### src/rtl/ram16x8_bus_reader_if.sv
// Register-bus connection between the CPU-side bus master and the 16x8 RAM responder.
// The master drives the bus value and the load/drive strobes. The RAM drives read data back.
interface ram16x8_bus_reader_if;
    logic [7:0] bus_in;
    logic       mar_in;
    logic       ram_in;
    logic       ram_out;
    logic [7:0] bus_out;
    logic       bus_oe;

    modport master (
        output bus_in, mar_in, ram_in, ram_out,
        input  bus_out, bus_oe
    );

    modport slave (
        input  bus_in, mar_in, ram_in, ram_out,
        output bus_out, bus_oe
    );
endinterface

### src/rtl/ram16x8_bus_reader.sv
// 16x8 RAM with a 4-bit MAR. It captures bus values on sampled CPU clock steps and drives RAM[MAR] back on request.
// It also accepts debounced manual writes from switches while in programming mode.
module ram16x8_bus_reader #(
    parameter int DEBOUNCE_CYCLES = 1_000_000
) (
    input  logic                 clk,
    input  logic                 rst,
    input  logic                 cpu_clk,
    ram16x8_bus_reader_if.slave  bus,
    input  logic                 prog_mode,
    input  logic [3:0]           prog_addr,
    input  logic [7:0]           prog_data,
    input  logic                 prog_write,
    output logic [3:0]           mar_q,
    output logic [7:0]           ram_q,
    output logic                 prog_mode_led,
    output logic                 err_conflict
);
    localparam int CNT_W = $clog2(DEBOUNCE_CYCLES + 1);
    localparam logic [CNT_W-1:0] CNT_LAST = CNT_W'(DEBOUNCE_CYCLES - 1);

    typedef enum logic [1:0] {IDLE, COUNT, WRITE, WAIT_REL} state_t;

    logic             cpu_clk_p0, cpu_clk_p1, cpu_clk_p2;
    logic             step_p3;
    logic             prog_mode_p0, prog_mode_p1;
    logic             btn_p0, btn_p1;
    state_t           state;
    logic [CNT_W-1:0] cnt;
    logic [3:0]       mar;
    logic [7:0]       ram [16];
    logic [7:0]       bus_out_r;
    logic             bus_oe_r;
    logic             err_r;

    // Synchronizers and step edge detect. The cpu_clk chain resets high, so a cpu_clk already high at reset release is not seen as a rising edge.
    always_ff @(posedge clk) begin
        if (rst) begin
            cpu_clk_p0   <= 1'b1;
            cpu_clk_p1   <= 1'b1;
            cpu_clk_p2   <= 1'b1;
            step_p3      <= 1'b0;
            prog_mode_p0 <= 1'b0;
            prog_mode_p1 <= 1'b0;
            btn_p0       <= 1'b0;
            btn_p1       <= 1'b0;
        end else begin
            cpu_clk_p0   <= cpu_clk;
            cpu_clk_p1   <= cpu_clk_p0;
            cpu_clk_p2   <= cpu_clk_p1;
            step_p3      <= cpu_clk_p1 & ~cpu_clk_p2;
            prog_mode_p0 <= prog_mode;
            prog_mode_p1 <= prog_mode_p0;
            btn_p0       <= prog_write;
            btn_p1       <= btn_p0;
        end
    end

    // MAR, RAM, bus drive and programming-button FSM
    always_ff @(posedge clk) begin
        if (rst) begin
            state     <= IDLE;
            cnt       <= '0;
            mar       <= '0;
            bus_oe_r  <= 1'b0;
            bus_out_r <= '0;
            err_r     <= 1'b0;
            for (int i = 0; i < 16; i++) ram[i] <= '0;
        end else begin
            bus_oe_r  <= bus.ram_out & ~prog_mode_p1;
            bus_out_r <= (bus.ram_out & ~prog_mode_p1) ? ram[mar] : 8'h00;
            if (prog_mode_p1) begin
                mar <= prog_addr;
                case (state)
                    IDLE: begin
                        cnt <= '0;
                        if (btn_p1) state <= COUNT;
                    end
                    COUNT: begin
                        if (!btn_p1)              state <= IDLE;
                        else if (cnt == CNT_LAST) state <= WRITE;
                        else                      cnt   <= cnt + 1'b1;
                    end
                    WRITE: begin
                        ram[prog_addr] <= prog_data;
                        state          <= WAIT_REL;
                    end
                    WAIT_REL: begin
                        if (!btn_p1) state <= IDLE;
                    end
                    default: state <= IDLE;
                endcase
            end else begin
                state <= IDLE;
                if (step_p3) begin
                    // The RAM write uses the MAR value from before this step, even when mar_in loads a new address on the same step.
                    if (bus.mar_in) mar <= bus.bus_in[3:0];
                    if (bus.ram_in && !bus.ram_out) ram[mar] <= bus.bus_in;
                    if (bus.ram_in && bus.ram_out)  err_r    <= 1'b1;
                end
            end
        end
    end

    assign bus.bus_out    = bus_out_r;
    assign bus.bus_oe     = bus_oe_r;
    assign mar_q          = mar;
    assign ram_q          = ram[mar];
    assign prog_mode_led  = prog_mode_p1;
    assign err_conflict   = err_r;
endmodule

### src/flat_wrapper.sv
// flat-port wrapper written by rule: the top's interface ports become plain ports
module ram16x8_bus_reader_flat 
#(
    parameter int DEBOUNCE_CYCLES = 1_000_000
)
  (clk, rst, cpu_clk, prog_mode, prog_addr, prog_data, prog_write, mar_q, ram_q, prog_mode_led, err_conflict, bus_bus_in, bus_mar_in, bus_ram_in, bus_ram_out, bus_bus_out, bus_bus_oe);
  ram16x8_bus_reader_if bus_i ();
  input  logic clk;
  input  logic rst;
  input  logic cpu_clk;
  input  logic prog_mode;
  input  logic [3:0] prog_addr;
  input  logic [7:0] prog_data;
  input  logic prog_write;
  output logic [3:0] mar_q;
  output logic [7:0] ram_q;
  output logic prog_mode_led;
  output logic err_conflict;
  input wire logic [$bits(bus_i.bus_in)-1:0] bus_bus_in;
  input wire logic [$bits(bus_i.mar_in)-1:0] bus_mar_in;
  input wire logic [$bits(bus_i.ram_in)-1:0] bus_ram_in;
  input wire logic [$bits(bus_i.ram_out)-1:0] bus_ram_out;
  output wire logic [$bits(bus_i.bus_out)-1:0] bus_bus_out;
  output wire logic [$bits(bus_i.bus_oe)-1:0] bus_bus_oe;
  assign bus_i.bus_in = bus_bus_in;
  assign bus_i.mar_in = bus_mar_in;
  assign bus_i.ram_in = bus_ram_in;
  assign bus_i.ram_out = bus_ram_out;
  assign bus_bus_out = bus_i.bus_out;
  assign bus_bus_oe = bus_i.bus_oe;
  ram16x8_bus_reader #(.DEBOUNCE_CYCLES(DEBOUNCE_CYCLES)) u_core (.clk(clk), .rst(rst), .cpu_clk(cpu_clk), .bus(bus_i), .prog_mode(prog_mode), .prog_addr(prog_addr), .prog_data(prog_data), .prog_write(prog_write), .mar_q(mar_q), .ram_q(ram_q), .prog_mode_led(prog_mode_led), .err_conflict(err_conflict));
endmodule
### config.mk
export PLATFORM = asap7
export DESIGN_NAME = ram16x8_bus_reader_flat
export DESIGN_NICKNAME = d
export VERILOG_FILES = /design/src/rtl/ram16x8_bus_reader_if.sv /design/src/rtl/ram16x8_bus_reader.sv /design/src/flat_wrapper.sv
export SDC_FILE = /design/constraint.sdc
export NUM_CORES = 1
export LEC_CHECK = 0
export BUFFER_PORTS_ARGS = -buffer_cell BUFx2_ASAP7_75t_R
export CAP_MARGIN = 20
export CORE_ASPECT_RATIO = 0.8
export CORE_MARGIN = 2
export CORE_UTILIZATION = 36
export CORNER = TC
export CTS_BUF_LIST = BUFx4_ASAP7_75t_R BUFx8_ASAP7_75t_R
export DETAILED_ROUTE_END_ITERATION = 8
export SYNTH_ARGS = -nofsm -noshare
export SYNTH_HDL_FRONTEND = slang
export SYNTH_SLANG_ARGS = --single-unit
### constraint.sdc
# times in ps, capacitances in fF
create_clock -name clk -period 850 [get_ports clk]
set_clock_uncertainty 5 [all_clocks]
set_input_delay 85 -clock clk [delete_from_list [all_inputs] [get_ports clk]]
set_output_delay 85 -clock clk [all_outputs]
set_load 10 [all_outputs]
=== Word level (Yosys, flattened, before mapping) ===
Memory sizes are Yosys's and may differ from the RTL's. A register that Yosys moved wholly into a read port is not among the register bits.
Index checks and enable logic that the tools add are counted.

* Register bits: 44
* Bits in writable memories: 128
* Bits of input ports: 28
* Output and inout bits: 23
* Memories: 1
* Word-level logic and storage cells: 75

* Equality and inequality tests: 9
* Add/sub/neg operators: 1
* Reduce and logical (&&, ||, !) cells: 15
* Muxes and demuxes: 30
* Bitwise logic cells: 5

{| class="wikitable"
|+ Memory list
! name !! words !! width !! rd ports !! clocked after Yosys merged registers in !! wr ports !! line !! text
|-
| u_core.ram || 16 || 8 || 1 || 1 || 16 || ram16x8_bus_reader.sv:31 || <nowiki>logic [7:0] ram [16];</nowiki>
|}

{| class="wikitable"
|+ Operators with widths
! operator !! number
|-
| $mux W20 || 2
|-
| $pmux W20 S2 || 1
|-
| $mux W4 || 7
|-
| $add A20 B1 Y20 const B || 1
|-
| $eq A20 B20 Y1 const B || 1
|-
| $mux W8 || 2
|-
| $reduce_or A8 Y1 || 2
|-
| $mux W1 || 13
|-
| $mux W2 || 4
|-
| $pmux W2 S4 || 1
|-
| $reduce_and A3 Y1 || 2
|-
| $reduce_bool A2 Y1 || 3
|-
| $eq A2 B2 Y1 const B || 2
|-
| $ne A2 B1 Y1 const B || 2
|-
| $ne A2 B2 Y1 const B || 2
|-
| $reduce_and A4 Y1 || 1
|-
| $reduce_or A2 Y1 || 2
|-
| $ne A3 B3 Y1 const B || 1
|-
| $not A1 Y1 || 3
|-
| $and A1 B1 Y1 || 2
|-
| $eq A2 B1 Y1 const B || 1
|-
| $logic_and A1 B1 Y1 || 2
|-
| $logic_not A2 Y1 || 1
|-
| $reduce_and A2 Y1 || 1
|-
| $logic_not A1 Y1 || 1
|}

=== Depth between registers and ports, before layout ===
* Depth after elaboration: 9
* Depth in mapped cells: 9
* Gate-level depth less buffers: 6

=== Worst setup path before layout ===
No wires, ideal clock.

* Path kind: reg-to-output
* Start point: reg (tool-made name)
* End point: out ram_q[5]
* Path buffers: 3
* Arrival time: 269.9 ps
* Data required time: 760.0 ps
* Stages on the path, launching flop included: 8
* Path slack: 490.1 ps
* Cells stage by stage: DFFHQNx1 BUFx2 BUFx2 BUFx2 OA211x2 OR3x1 AND3x1 AO21x1

{| class="wikitable"
|+ RTL lines
! element !! line !! text
|-
| end: declaration || flat_wrapper.sv:16 || <nowiki>output logic [7:0] ram_q;</nowiki>
|}

==> results.yml <==
run_status:
  status: "finished clean"
cells_and_area:
  syn_to_final_growth_pct: 5.53
  diodes: 0
  layout.nets: 1043
  filler_cell_count: 1649
  seq_area_um2: 51.4
  finalCoreUtilization: 0.390
  drive_above_1_share: 0.255
  multi_input_area_um2: 66.4
floorplanning:
  coreArea_um2: 346
  dieArea_um2: 523
  die_w_um: 25.1
  die-height_um: 20.9
  ios: 51
  initial_core_util: 0.370
  row_count: 61
pwr:
  switching_share: 0.260
  p_per_area_nw_per_um2: 3440
  leakage_nw: 134
  intPower_w: 0.000343
  pwr-share-seq: 0.540
  irDropWorstVdd_uv: 1720
  power_frac_comb: 0.102
  pwr-share-clk: 0.358
  switchingPower_w: 0.000121
grt:
  grt.total_usage: 0.0714
  grt_pass1_wl_um: 4640
  grt_pass1_vias: 7976
  grt_max_degree: 75
  grt-ovfl-total: 0
yosys:
  syn_inst: 1000
  yosys.area.top_type: "DFFHQNx1"
  synth_nets: 1028
  yosysWarnings: 1
  netlist.area_leader.share: 0.401
  avgSynthCellArea_um2: 0.128
  netlist_top_cells_area: "DFFHQNx1, OAI21x1, OR3x1"
  synth_cell_type_count: 40
  synthesis.area_um2: 128
  yosysSeqAreaShare: 0.401
  ys_seq_elements: 176
worst_setup_path:
  cp.required_ps: 760
  cp-end-kind: "output pin"
  worstPathMaxFanout: 49
  critPathArrivalTime_ps: 553
  cp-start-kind: "register"
  path_class: "register to output pin"
timing:
  drv_slew: 0
  setup_viol: 0
  holdWs_ps: 14.8
  max-slew-margin-rel: 0.163
  period_minus_slack_ps: 643
  max_freq_ghz: 1.55
  hold_viol_final: 0
  fin_crit_sh: 0.757
  grt_setup_unrepaired: "false"
  fin_setup_tns_ps: 0
  finalWorstSetupSlack_ps: 207
  worst_pin_slew_ps: 268
clock_network:
  cts_made_buffers: 17
  cts_resized: 0
  cts_buffer_depth: 2
  clock-sinks: 176
  htreeDepth: 4
  holdBufCountCts: 0
  clkTransAtPathRegs_ps: 18
  cts_tree: "built"
  clk_latency_ps: 83
  postCtsSetupRepairBufs: 0
  root_buffer: "BUFx4"
place:
  hpwlAfterDp_um: 2260
  portBuffers: 50
  place.gp.congestion: 0.567
  pre_cts_ws_ps: 292
run:
  maxCapViolCount: 0
drt:
  viasPerCell: 8.00
  drtAntennaViolNets: 0
  routed_wl_um: 3110
  via_count: 9181
  drt-initial-drc-count: 319
  wl_per_cell_um: 2.71
  drtPass1Iterations: 4
  drcViolationCount: 0
min_path:
  hp-class: "primary input to register"
-- metrics by stage --
stage / std cells / power, W / area (µm²)
finish: 1148 / 0.000464 / 135
global placement: 1110 / 0.000306 / 130
floorplan: 1000 / 0.000296 / 128
CTS: 1148 / 0.000466 / 135
global route: 1148 / 0.000475 / 135
detailed placement: 1118 / 0.000307 / 131
-- worst max-delay path, stage by stage, from the launching register on --
cell and delay (ps):
DFFHQNx1 51, BUFx3 55, INVx1 129, OA211x2 86, OR3x1 31, AND3x1 18
AO21x1 30, BUFx2 41
-- power by group through the flow --
| stage | clock network [W] | logic, W | registers, W |
|---|---|---|---|
| 2_1_floorplan | 0 | 0.0000393 | 0.000257 |
| 3_3_place_gp | 0 | 0.0000456 | 0.000260 |
| 3_5_place_dp | 0 | 0.0000471 | 0.000260 |
| 4_1_cts | 0.000168 | 0.0000471 | 0.000251 |
| 5_1_grt | 0.000175 | 0.0000491 | 0.000251 |
| 6_report | 0.000166 | 0.0000472 | 0.000251 |
-- state kept, by name (all words and copies together) (netlist names), named ones only --
name,count
u_core.btn_p0,1
u_core.btn_p1,1
u_core.bus.bus_oe,1
u_core.bus.bus_out,8
u_core.cnt,20
u_core.cpu_clk_p0,1
u_core.cpu_clk_p1,1
u_core.cpu_clk_p2,1
u_core.err_conflict,1
u_core.mar_q,4
u_core.prog_mode_led,1
u_core.prog_mode_p0,1
u_core.ram,128
u_core.state,2
u_core.step_p3,1
-- layout make-up --
type,count,area share
multi-input combinational,657,0.492
sequential,176,0.380
timing repair buffer,62,0.0388
inverter,101,0.0332
tap,122,0.0263
clock buffer,23,0.0260
clock inverter,7,0.00356
-- path summary, 6_finish.rpt --
check | start | end | slack [ps] | depth (start not counted)
max | register | ram_q[0] | 207 | 7
min | prog_write | u_core.btn_p0 | 15 | 2
max reg2reg | register | u_core.bus.bus_out[0] | 384 | 7
min reg2reg | u_core.cpu_clk_p0 | u_core.cpu_clk_p1 | 39 | 1
-- kinds of logic (layout without fill, tap and decap cells) --
kind of cell,Yosys count,after routing,share of synthesized area
AO/OA/AOI/OAI,312,312,0.272
flip-flops,176,176,0.401
AND/OR/NAND/NOR,341,341,0.241
buffers and inverters,167,193,0.0799
XOR/XNOR,4,4,0.00524
-- per-layer routing --
layer  vias up  wire length (µm)  GRT usage
M5           0                37     0.0121
M3         536              1380      0.128
M7           -                 0          0
M2        5104              1350      0.184
M1        3498                 -          -
M4          43               344     0.0262
M6           0                 0          0
-- layout by cell type (no fill, tap or decap), drive strengths merged --
cell type	Yosys	final
OA22	2	2
OR3	144	144
DFFHQN	176	176
AO32	1	1
OR5	12	12
AND3	21	21
OA211	63	63
OAI21	148	148
XOR2	1	1
OAI22	1	1
XNOR2	3	3
AO221	1	1
OR2	18	18
AOI211	1	1
AOI21	15	15
OR4	13	13
AND2	35	35
NAND2	88	88
OA21	39	39
OA33	1	1
AND5	4	4
AO21	40	40
NOR2	4	4
AND4	2	2
BUF	66	85
INV	101	108
-- cell usage after synthesis (all sizes together) --
library cell / n
AND2: 35
AND3: 21
AND4: 2
AND5: 4
AO21: 40
AO221: 1
AO32: 1
AOI21: 15
AOI211: 1
BUF: 66
DFFHQN: 176
INV: 101
NAND2: 88
NOR2: 4
OA21: 39
OA211: 63
OA22: 2
OA33: 1
OAI21: 148
OAI22: 1
OR2: 18
OR3: 144
OR4: 13
OR5: 12
XNOR2: 3
XOR2: 1
Note: power is estimated with default switching activity, not from simulation.
